**config.mk**
```make
export PLATFORM = asap7
export DESIGN_NAME = wb_mprj_xbar
export DESIGN_NICKNAME = d
export VERILOG_FILES = /design/src/rtl/wb_mprj_xbar.sv
export SDC_FILE = /design/constraint.sdc
export NUM_CORES = 1
export LEC_CHECK = 0
export ABC_AREA = 0
export BUFFER_PORTS_ARGS = -buffer_cell BUFx2_ASAP7_75t_R
export CORE_MARGIN = 0.75
export CORE_UTILIZATION = 50
export CORNER = BC
export DETAILED_ROUTE_END_ITERATION = 10
export PLACE_DENSITY = 0.82
export SYNTH_ARGS = -nofsm -noshare
export SYNTH_HDL_FRONTEND = slang
export SYNTH_SLANG_ARGS = --single-unit
```
**constraint.sdc**
```tcl
# times in ps, capacitances in fF
create_clock -name wb_clk_i -period 526 [get_ports wb_clk_i]
set_clock_uncertainty 5 [all_clocks]
set_input_delay 157.8 -clock wb_clk_i [delete_from_list [all_inputs] [get_ports wb_clk_i]]
set_output_delay 157.8 -clock wb_clk_i [all_outputs]
set_load 5 [all_outputs]
```
**src/rtl/wb_mprj_xbar.sv**
```systemverilog
// Wishbone fan-out from the management-SoC slave port to NCH user peripherals,
// with decode-miss/timeout abort. Optional per-channel ack counters: WB_MPRJ_XBAR_STATS_EN.
module wb_mprj_xbar #(
  parameter int unsigned       NCH      = 4,
  parameter int unsigned       DW       = 32,
  parameter int unsigned       AW       = 32,
  parameter logic [AW-1:0]     BASE     = 32'h3000_0000,
  parameter int unsigned       SEL_LSB  = 20,
  parameter int unsigned       TIMEOUT  = 255,
  parameter logic [DW-1:0]     ERR_DATA = 32'hDEAD_BEEF,
  localparam int unsigned      CB       = (NCH > 1) ? $clog2(NCH) : 1
) (
  input  logic                 wb_clk_i,
  input  logic                 wb_rst_n,
  input  logic                 wbs_cyc_i,
  input  logic                 wbs_stb_i,
  input  logic                 wbs_we_i,
  input  logic [DW/8-1:0]      wbs_sel_i,
  input  logic [AW-1:0]        wbs_adr_i,
  input  logic [DW-1:0]        wbs_dat_i,
  output logic                 wbs_ack_o,
  output logic [DW-1:0]        wbs_dat_o,
  output logic [NCH-1:0]       m_cyc_o,
  output logic [NCH-1:0]       m_stb_o,
  output logic                 m_we_o,
  output logic [DW/8-1:0]      m_sel_o,
  output logic [AW-1:0]        m_adr_o,
  output logic [DW-1:0]        m_dat_o,
  input  logic [NCH*DW-1:0]    m_dat_i,
  input  logic [NCH-1:0]       m_ack_i,
  output logic                 err_o,
`ifdef WB_MPRJ_XBAR_STATS_EN
  output logic [CB-1:0]        to_ch_o,
  input  logic                 stat_clr_i,
  output logic [NCH*16-1:0]    stat_o
`else
  output logic [CB-1:0]        to_ch_o
`endif
);

  localparam int unsigned TW   = $clog2(TIMEOUT + 1);
  localparam int unsigned CNTW = (CB + 8 > TW) ? CB + 8 : TW;

  typedef enum logic [1:0] {IDLE, REQ, RESP} state_t;

  state_t            state_q, state_d;
  logic [CB-1:0]     ch_q;
  logic [CNTW-1:0]   cnt_q;

  logic              req, hit, ack_sel, timeout_hit;
  logic [CB-1:0]     adr_ch;
  logic [NCH-1:0]    onehot;
  logic [DW-1:0]     dat_sel;
  logic              ev_hit, ev_miss, ev_abort, ev_ack, ev_to;

  // State register
  always_ff @(posedge wb_clk_i or negedge wb_rst_n) begin
    if (!wb_rst_n) state_q <= IDLE;
    else           state_q <= state_d;
  end

  // Decode and event generation; the !wbs_ack_o term blocks re-capturing the
  // request still on the bus during the upstream ack cycle.
  always_comb begin
    req         = wbs_cyc_i & wbs_stb_i & ~wbs_ack_o;
    adr_ch      = wbs_adr_i[SEL_LSB +: CB];
    hit         = (wbs_adr_i[AW-1:SEL_LSB+CB] == BASE[AW-1:SEL_LSB+CB]) &&
                  (int'(adr_ch) < int'(NCH));
    onehot      = NCH'(1) << adr_ch;
    ack_sel     = m_ack_i[ch_q];
    dat_sel     = m_dat_i[ch_q*DW +: DW];
    timeout_hit = (cnt_q == CNTW'(TIMEOUT - 1));
    ev_hit      = (state_q == IDLE) && req && hit;
    ev_miss     = (state_q == IDLE) && req && !hit;
    ev_abort    = (state_q == REQ) && !wbs_cyc_i;
    ev_ack      = (state_q == REQ) && wbs_cyc_i && ack_sel;
    ev_to       = (state_q == REQ) && wbs_cyc_i && !ack_sel && timeout_hit;
  end

  // Next-state logic
  always_comb begin
    state_d = state_q;
    case (state_q)
      IDLE: begin
        if (ev_hit)       state_d = REQ;
        else if (ev_miss) state_d = RESP;
      end
      REQ: begin
        if (ev_abort)             state_d = IDLE;
        else if (ev_ack || ev_to) state_d = RESP;
      end
      RESP:    state_d = IDLE;
      default: state_d = IDLE;
    endcase
  end

  // Registered outputs and datapath
  always_ff @(posedge wb_clk_i or negedge wb_rst_n) begin
    if (!wb_rst_n) begin
      wbs_ack_o <= 1'b0;
      wbs_dat_o <= '0;
      m_cyc_o   <= '0;
      m_stb_o   <= '0;
      m_we_o    <= 1'b0;
      m_sel_o   <= '0;
      m_adr_o   <= '0;
      m_dat_o   <= '0;
      err_o     <= 1'b0;
      to_ch_o   <= '0;
      ch_q      <= '0;
      cnt_q     <= '0;
    end else begin
      wbs_ack_o <= (state_q == RESP);
      err_o     <= 1'b0;
      if (state_q == IDLE && req) begin
        m_adr_o <= wbs_adr_i;
        m_we_o  <= wbs_we_i;
        m_sel_o <= wbs_sel_i;
        m_dat_o <= wbs_dat_i;
        ch_q    <= adr_ch;
        cnt_q   <= '0;
      end
      if (ev_hit) begin
        m_cyc_o <= onehot;
        m_stb_o <= onehot;
      end
      if (ev_miss) begin
        wbs_dat_o <= ERR_DATA;
        err_o     <= 1'b1;
      end
      if (state_q == REQ) cnt_q <= cnt_q + 1'b1;
      if (ev_abort || ev_ack || ev_to) begin
        m_cyc_o <= '0;
        m_stb_o <= '0;
      end
      if (ev_ack) wbs_dat_o <= dat_sel;
      if (ev_to) begin
        wbs_dat_o <= ERR_DATA;
        err_o     <= 1'b1;
        to_ch_o   <= ch_q;
      end
    end
  end

`ifdef WB_MPRJ_XBAR_STATS_EN
  logic [15:0] stat_q [NCH];

  // Clear has priority over a same-cycle increment; counters saturate.
  always_ff @(posedge wb_clk_i or negedge wb_rst_n) begin
    if (!wb_rst_n) begin
      for (int unsigned i = 0; i < NCH; i++) stat_q[i] <= '0;
    end else begin
      for (int unsigned i = 0; i < NCH; i++) begin
        if (stat_clr_i)
          stat_q[i] <= '0;
        else if (ev_ack && ch_q == CB'(i) && stat_q[i] != '1)
          stat_q[i] <= stat_q[i] + 16'd1;
      end
    end
  end

  always_comb begin
    stat_o = '0;
    for (int unsigned i = 0; i < NCH; i++) stat_o[i*16 +: 16] = stat_q[i];
  end
`endif

endmodule

```
==> results of run 1 <==
power groups by stage:
stage	combinational (W)	clock, W	sequential, W
4_1_cts	0.000373	0.000411	0.000327
5_1_grt	0.000388	0.000423	0.000329
2_1_floorplan	0.000274	0	0.000331
3_5_place_dp	0.000372	0	0.000333
3_3_place_gp	0.000370	0	0.000332
6_report	0.000373	0.000409	0.000327
stage by stage:
stage               std cells  hold slack, ps  total power [W]
floorplan                 898            35.5         0.000604
global placement         1267            38.2         0.000702
detailed placement       1267            38.4         0.000704
CTS                      1299            39.3          0.00111
global route             1299            40.0          0.00114
finish                   1299            39.6          0.00111
registers in the layout, indices dropped and copies added (netlist names):
register	flops
m_adr_o	32
m_dat_o	32
wbs_dat_o	32
cnt_q	10
m_sel_o	4
m_stb_o	4
state_q	2
to_ch_o	2
err_o	1
m_we_o	1
wbs_ack_o	1
kinds of logic (layout without fill, tap and decap cells):
group	count (synthesis)	after routing
compound gates	227	227
simple gates	224	224
buf+inv	204	501
flops	121	121
other cells	1	121
xor+xnor	1	1
worst register-to-register path, stage by stage, from the launching register on:
cell and delay, ps:
DFFASRHQNx1 38, BUFx3 33, INVx1 102, AND3x1 34
AND2x2 54, AO32x1 51
cell type report:
type	instances	area share [%]
flip-flops and latches	121	34.3
multi-input cells	452	32.7
repair buffers	326	17.9
inverters	143	4.72
tie cells	121	3.96
clock buffers	24	3.54
well taps	104	2.27
clock inverters	8	0.502
path summary, 6_finish.rpt:
kind / start / to / slack (ps) / cells after the start
max: m_adr_o[21] / m_adr_o[21] / 144 / 3
max in group asynchronous: wb_rst_n / m_dat_o[5] / 292 / 2
min reg2reg: cnt_q[9] / cnt_q[9] / 40 / 1
max reg2reg: state_q[0] / wbs_dat_o[8] / 194 / 5
min in group asynchronous: wb_rst_n / wbs_dat_o[10] / 104 / 1
min: cnt_q[9] / cnt_q[9] / 40 / 1
metal layers:
| layer | wire [um] | track usage [%] | vias to the layer above |
|---|---|---|---|
| M7 | 0 | 0 | - |
| M6 | 0 | 0 | 0 |
| M5 | 122 | 4.29 | 0 |
| M4 | 466 | 7.15 | 158 |
| M3 | 1070 | 21.7 | 808 |
| M2 | 810 | 27.8 | 4334 |
| M1 | - | - | 3230 |
Yosys cell counts (all sizes together):
library cell    n
XNOR2           1
OAI21          32
NOR2            4
TIEHI           1
AND3           71
AND4            1
OR5             2
AO21          124
OA211          26
DFFASRHQN     121
OA31            1
AND2           55
NOR3            1
OR3            17
AOI21           4
OR2            29
BUF            61
AOI22          24
OA21            7
AO32            9
OR4             5
INV           143
NAND2          39
==> results.cfg, run 1 <==
[floorplanning]
boundaryPins = 318
coreArea_um2 = 199
die_w_um = 15.7
die_area_um2 = 246
rows = 52
die_h_um = 15.7
start_util_pct = 50.7

[sta]
max_freq_mhz = 2620
finalCriticalPeriod_ps = 382
maxSlewHeadroom_pct = 33.4
worst_pin_slew_ps = 213
maxSlewViolCount = 0
setup_viol = 0
fin_tns_setup_ps = 0
final_hold_viol_count = 0
fin_crit_sh_pct = 72.6
setup_ws_ps = 144
rsz0062_at_grt = no

[place]
gp_congestion = 0.589
portBuffers = 317
dp_slack_ps = 189
dp_hpwl_um = 1860
placed_area_um2 = 128

[clocking]
cts.sinks = 121
cts_buffer_depth = 2
clk_pin_slew_ps = 11
cts_root_buf = BUFx4
clk_latency_ps = 62
htree_levels = 4
cts_made_buffers = 17
cts_setup_buffers = 0
cts_resized = 0
ctsHoldBuffers = 0
tritoncts = built

[synth]
synth.area.top_cells = DFFASRHQNx1 46%, AO21x1 11%, AND3x1 6.2%
synth_compound_area_share_pct = 23.4
synthSimpleGateAreaFrac_pct = 19.8
ys_warn_count = 1
ys_types = 31
synth_xor_area_share_pct = 0.159
synth_area_um2 = 101
synthAdderAreaFrac_pct = 0
synth_top_cell_by_area = DFFASRHQNx1
syn_inst = 778
seq_area_frac_synth_pct = 45.5
synth_comb_area_leader = compound AO/OA/AOI/OAI gates
netlist.area_leader.share_pct = 45.5
ys_seq_elements = 121
avgSynthCellArea_um2 = 0.130

[detailed_routing]
totalWireLength_um = 2470
first_pass_iters = 4
avgViaCountPerCell = 6.57
drt.antenna.violating_nets = 0
initialDrtViolationCount = 313
drc = 0
wl_per_cell_um = 1.90
vias = 8530

[finish]
final_cell_area_um2 = 134
drive_gt1_share_pct = 40.4
final_common_cell = BUFx2
diodes = 0
mostFrequentLayoutCells = 317 x BUFx2, 141 x INVx1, 124 x AO21x1, 121 x DFFASRHQNx1, 121 x TIEHIx1
final_nets = 1387
fillers = 1054
multi_input_area_um2 = 43.7
regArea_um2 = 45.9
fin_util_pct = 67.2
area_growth_pct = 32.6

[critical_path]
worstPathArrival_ps = 219
path_max_fanout = 31
timing.critical_path.buf_inv = 3
crit_path_cell_trace = BUFx3, INVx2, BUFx2
critPathKind = reg -> out
critPathSlowestCell = DFFASRHQNx1
start_kind = register
critPathTopFamily = buffers and inverters
cpPeakStageDelay_ps = 71
end_kind = primary output
required_ps = 363

[power]
pwr-share-clk_pct = 36.9
p_leak_nw = 71.3
p_seq_share_pct = 29.5
comb_power_share_pct = 33.6
p_sw_w = 0.000377
sw_frac_of_total_pct = 34.0
power_density_nw_per_um2 = 8300
cell_internal_pwr_w = 0.000732
irDropWorstVdd_v = 0.00281

[global_route]
grt-ovfl-total = 0
track_usage_pct = 12.2
grt_pass1_vias = 7965
grt_max_degree = 76
grt_pass1_wl_um = 3870

[outcome]
status = finished, final reports clean

[worst_hold_path]
hp-class = reg -> reg

[job]
cap_violations = 0
Note: power is estimated with default switching activity, not from simulation.
==> run 2: changes to the inputs <==
==> constraint.sdc (replaced) <==
# times in ps, capacitances in fF
create_clock -name wb_clk_i -period 385 [get_ports wb_clk_i]
set_clock_uncertainty 5 [all_clocks]
set_input_delay 115.5 -clock wb_clk_i [delete_from_list [all_inputs] [get_ports wb_clk_i]]
set_output_delay 115.5 -clock wb_clk_i [all_outputs]
set_load 5 [all_outputs]
==> run 2 against run 1 <==
Net effect:
- power grew 35%
- wire length is 2.5% higher
- critical path depth unchanged
- core utilization is essentially flat
- global-route usage up 0.33 points
- flip-flop and latch count did not move
- worst setup slack worse by 72 ps
- clock power increased by 30%
- non-clock buffer count is 3 higher
- largest power group unchanged
- register-to-register slack worse by 88 ps
- design area hardly changed
- highest routed layer unchanged
- die area stayed put
==> results.cfg, run 2 (synthesis results as in run 1) <==
[detailed_routing]
wl_m3_um = 1120
dr.max_layer_used = M5
totalWireLength_um = 2530
m4_length_um = 468
initialDrtViolationCount = 215
avgViaCountPerCell = 6.65
wl_m2_um = 801
drc = 0
drt.antenna.violating_nets = 0
wl_per_cell_um = 1.94
first_pass_iters = 4
vias = 8648

[critical_path]
critPathSlowestCell = DFFASRHQNx1
cpPeakStageDelay_ps = 48
critPathKind = reg -> out
path_max_fanout = 35
crit_path_cell_trace = INVx3, BUFx3, BUFx2
start_kind = register
end_kind = primary output
worstPathArrival_ps = 193
required_ps = 265
r2r_slack_ps = 105

[finish]
fillers = 1085
multi_input_area_um2 = 43.7
final_cell_area_um2 = 134
diodes = 0
drive_gt1_share_pct = 40.5
mostFrequentLayoutCells = 320 x BUFx2, 141 x INVx1, 124 x AO21x1, 121 x DFFASRHQNx1, 121 x TIEHIx1
regArea_um2 = 45.9
top_regs = m_adr_o (32), m_dat_o (32), wbs_dat_o (32)
final_common_cell = BUFx2
final_nets = 1390
area_growth_pct = 32.6

[sta]
setup_viol = 0
final_hold_viol_count = 0
finalCriticalPeriod_ps = 313
maxSlewHeadroom_pct = 44.1
worst_pin_slew_ps = 179
fin_crit_sh_pct = 81.3
max_freq_mhz = 3190
maxSlewViolCount = 0
fin_tns_setup_ps = 0
rsz0062_at_grt = no

[floorplanning]
rows = 52
boundaryPins = 318
die_w_um = 15.7
start_util_pct = 50.7
coreArea_um2 = 199
die_h_um = 15.7
die_area_um2 = 246

[place]
portBuffers = 317
gp_congestion = 0.582
placed_area_um2 = 129
dp_hpwl_um = 1900

[clocking]
cts_root_buf = BUFx4
clk_latency_ps = 61
cts_buffer_depth = 2
cts_setup_buffers = 0
tritoncts = built
clk_pin_slew_ps = 11
ctsHoldBuffers = 0
htree_levels = 4
cts_resized = 0
cts_made_buffers = 17
cts.sinks = 121

[job]
cap_violations = 0

[power]
p_leak_nw = 71.4
power_density_nw_per_um2 = 11200
irDropWorstVdd_v = 0.00340

[global_route]
grt-ovfl-total = 0
track_usage_pct = 12.6
grt_max_degree = 87
grt_pass1_wl_um = 3960
grt_pass1_vias = 8223

[worst_hold_path]
hp-class = reg -> reg

[outcome]
status = finished, final reports clean
-- run 2: critical path: cells and delay by family, from the launching register on --
| family | cells | cell delay [ps] |
|---|---|---|
| buffers and inverters | 3 | 65 |
| DFF | 1 | 48 |
-- run 2: layout make-up --
cell class / count / area share (%)
clock buffers: 26 / 3.52
clock inverters: 5 / 0.295
inverters: 143 / 4.71
multi-input cells: 452 / 32.7
flip-flops and latches: 121 / 34.3
well taps: 104 / 2.27
tie cells: 121 / 3.96
repair buffers: 329 / 18.2
-- run 2: through the flow --
stage,instances,hold slack (ps),util [%],setup slack [ps],total power (W)
final,1301,36.9,67.3,71.9,0.00149
after CTS,1301,37.2,67.3,75.5,0.00150
after global routing,1301,38.2,67.3,66.9,0.00154
after global placement,1270,36.9,64.7,85.0,0.000961
after detailed placement,1270,36.9,64.7,82.4,0.000965
after floorplan,898,35.5,-,122,0.000826
-- run 2: path summary, 6_finish.rpt --
kind                        startpoint       endpoint  cells after the start
max reg2reg                m_adr_o[20]   wbs_dat_o[7]                      6
min in group asynchronous     wb_rst_n  wbs_dat_o[12]                      1
max in group asynchronous     wb_rst_n     m_sel_o[3]                      2
max                        m_adr_o[20]    m_adr_o[20]                      3
min                           cnt_q[9]       cnt_q[9]                      1
min reg2reg                   cnt_q[9]       cnt_q[9]                      1
-- run 2: metal layers --
layer  global-route usage, %  vias up
M6                         0        0
M5                      4.72        0
M2                      27.8     4442
M3                      23.0      807
M4                      6.84      164
M7                         0        -
M1                         -     3235
-- run 2: power breakdown --
part           switching, W  internal [W]  total [W]  leakage [nW]
Clock              0.000193      0.000340   0.000532          4.65
Combinational      0.000293      0.000222   0.000515          52.9
Sequential        0.0000179      0.000429   0.000447          13.8
Total              0.000504      0.000990    0.00149          71.4
==> run 3: changes to the inputs <==
--- a/config.mk
+++ b/config.mk
@@ -8,10 +8,10 @@
 export ABC_AREA = 0
 export BUFFER_PORTS_ARGS = -buffer_cell BUFx2_ASAP7_75t_R
 export CORE_MARGIN = 0.75
-export CORE_UTILIZATION = 50
+export CORE_UTILIZATION = 46
 export CORNER = BC
 export DETAILED_ROUTE_END_ITERATION = 10
-export PLACE_DENSITY = 0.82
+export PLACE_DENSITY = 0.79
 export SYNTH_ARGS = -nofsm -noshare
 export SYNTH_HDL_FRONTEND = slang
 export SYNTH_SLANG_ARGS = --single-unit
==> constraint.sdc (replaced) <==
# times in ps, capacitances in fF
create_clock -name wb_clk_i -period 280 [get_ports wb_clk_i]
set_clock_uncertainty 5 [all_clocks]
set_input_delay 84 -clock wb_clk_i [delete_from_list [all_inputs] [get_ports wb_clk_i]]
set_output_delay 84 -clock wb_clk_i [all_outputs]
set_load 5 [all_outputs]
==> run 3 against run 2 <==
Net effect:
- register-to-register slack worse by 51 ps
- first-iteration DRC count is 4.7% lower
- hold slack worse by 16 ps
- global-route usage is 1.2 points lower
- die area is 7.9% higher
- power is 40% higher
- sequential share of layout area is 0.43 points lower
- combinational power is 39% higher
- wire length is 2.0% lower
- largest cell class unchanged
- core utilization is 4.3 points lower
- final cell count is 0.92% higher
- non-clock buffer count is 7 higher
==> results.cfg, run 3 (synthesis results as in run 1) <==
[outcome]
status = finished, final reports clean

[floorplanning]
die_area_um2 = 266
start_util_pct = 46.9
die_h_um = 16.3
die_w_um = 16.3
boundaryPins = 318
coreArea_um2 = 215
rows = 54

[global_route]
grt_max_degree = 68
grt_pass1_wl_um = 3900
grt-ovfl-total = 0
track_usage_pct = 11.4
grt_pass1_vias = 8003

[finish]
fin_util_pct = 62.9
diodes = 0
drive_gt1_share_pct = 41.0
final_cell_area_um2 = 135
final_cells = 1313
mostFrequentLayoutCells = 316 x BUFx2, 141 x INVx1, 124 x AO21x1, 121 x DFFASRHQNx1, 121 x TIEHIx1
final_common_cell = BUFx2
top_regs = m_adr_o (32), m_dat_o (32), wbs_dat_o (32)
final_nets = 1397
area_growth_pct = 34.3

[detailed_routing]
totalWireLength_um = 2480
drt.antenna.violating_nets = 0
wl_per_cell_um = 1.89
first_pass_iters = 4
drc = 0
avgViaCountPerCell = 6.41
initialDrtViolationCount = 205
vias = 8421

[job]
cap_violations = 0

[sta]
finalCriticalPeriod_ps = 275
maxSlewHeadroom_pct = 49.0
fin_tns_setup_ps = 0
worst_pin_slew_ps = 163
final_hold_viol_count = 0
fin_crit_sh_pct = 98.1
maxSlewViolCount = 0
setup_viol = 0
rsz0062_at_grt = no
max_freq_mhz = 3640

[clocking]
cts_buffer_depth = 2
ctsHoldBuffers = 0
cts.sinks = 121
clk_pin_slew_ps = 12
htree_levels = 4
tritoncts = built
clk_latency_ps = 62
cts_made_buffers = 17
cts_root_buf = BUFx4

[place]
dp_hpwl_um = 1910
placed_area_um2 = 130
dp_cells = 1281
gp_congestion = 0.576
portBuffers = 317

[critical_path]
path_max_fanout = 35
start_kind = register
end_kind = primary output
required_ps = 191
crit_path_cell_trace = INVx3, BUFx6f, BUFx3
worstPathArrival_ps = 186
critPathKind = reg -> out
critPathTopFamily = flip-flops
timing.critical_path.buf_inv = 3
critPathSlowestCell = DFFASRHQNx1
cpPeakStageDelay_ps = 57

[power]
cell_internal_pwr_w = 0.00138
p_leak_nw = 73.3
comb_power_share_pct = 34.2
power_density_nw_per_um2 = 15500
sw_frac_of_total_pct = 33.9
p_sw_w = 0.000709
pwr-share-clk_pct = 36.5
irDropWorstVdd_v = 0.00603
p_seq_share_pct = 29.3

[worst_hold_path]
hp-class = in -> async
run 3: changes by cell type in the layout (fill, tap and decap cells not counted), sizes merged:
cell  before  now
INV      148  151
BUF      355  360
run 3: metrics by stage:
| step | setup slack [ps] | power [W] | hold WS, ps |
|---|---|---|---|
| 6_report | 5.23 | 0.00209 | 21.2 |
| 4_1_cts | 7.89 | 0.00210 | 27.2 |
| 3_3_place_gp | 32.9 | 0.00133 | 37.1 |
| 5_1_grt | 0.678 | 0.00215 | 22.7 |
| 2_1_floorplan | 48.8 | 0.00114 | 35.5 |
| 3_5_place_dp | 32.1 | 0.00134 | 38.3 |
run 3: power by group through the flow:
stage          Combinational [W]  Sequential, W  Clock, W
3_3_place_gp            0.000709       0.000624         0
3_5_place_dp            0.000712       0.000624         0
2_1_floorplan           0.000515       0.000621         0
4_1_cts                 0.000714       0.000614  0.000769
5_1_grt                 0.000744       0.000617  0.000793
6_report                0.000715       0.000614  0.000765
run 3: what timing repair did:
item,4_1_cts,5_1_grt
gates resized for setup,0,1
setup buffers,0,0
setup endpoints to repair,0,1
run 3: layout make-up:
type | instances | area [um2]
flip-flops and latches | 121 | 45.9
multi-input cells | 452 | 43.7
tie cells | 121 | 5.29
clock inverters | 8 | 0.671
well taps | 108 | 3.15
clock buffers | 24 | 4.72
repair buffers | 336 | 25.6
fillers | 1173 | 79.6
inverters | 143 | 6.30
run 3: routing by layer:
layer,vias to the layer above,track usage [%],routed length (um)
M1,3250,-,-
M2,4317,25.6,826
M3,701,21.0,1100
M4,149,6.29,422
M5,2,3.65,124
M6,2,0,0
M7,-,0,0
run 3: final timing paths:
check	startpoint	to	slack, ps	depth (start not counted)
worst max-delay path	m_adr_o[20]	m_adr_o[20]	5	3
worst min-delay path	wb_rst_n	m_adr_o[0]	21	1
worst max register to register	m_adr_o[21]	wbs_dat_o[11]	55	6
worst min register to register	cnt_q[9]	cnt_q[9]	39	1
max in group asynchronous	wb_rst_n	m_dat_o[23]	155	2
min in group wb_clk_i	wbs_dat_i[8]	m_dat_o[8]	39	3
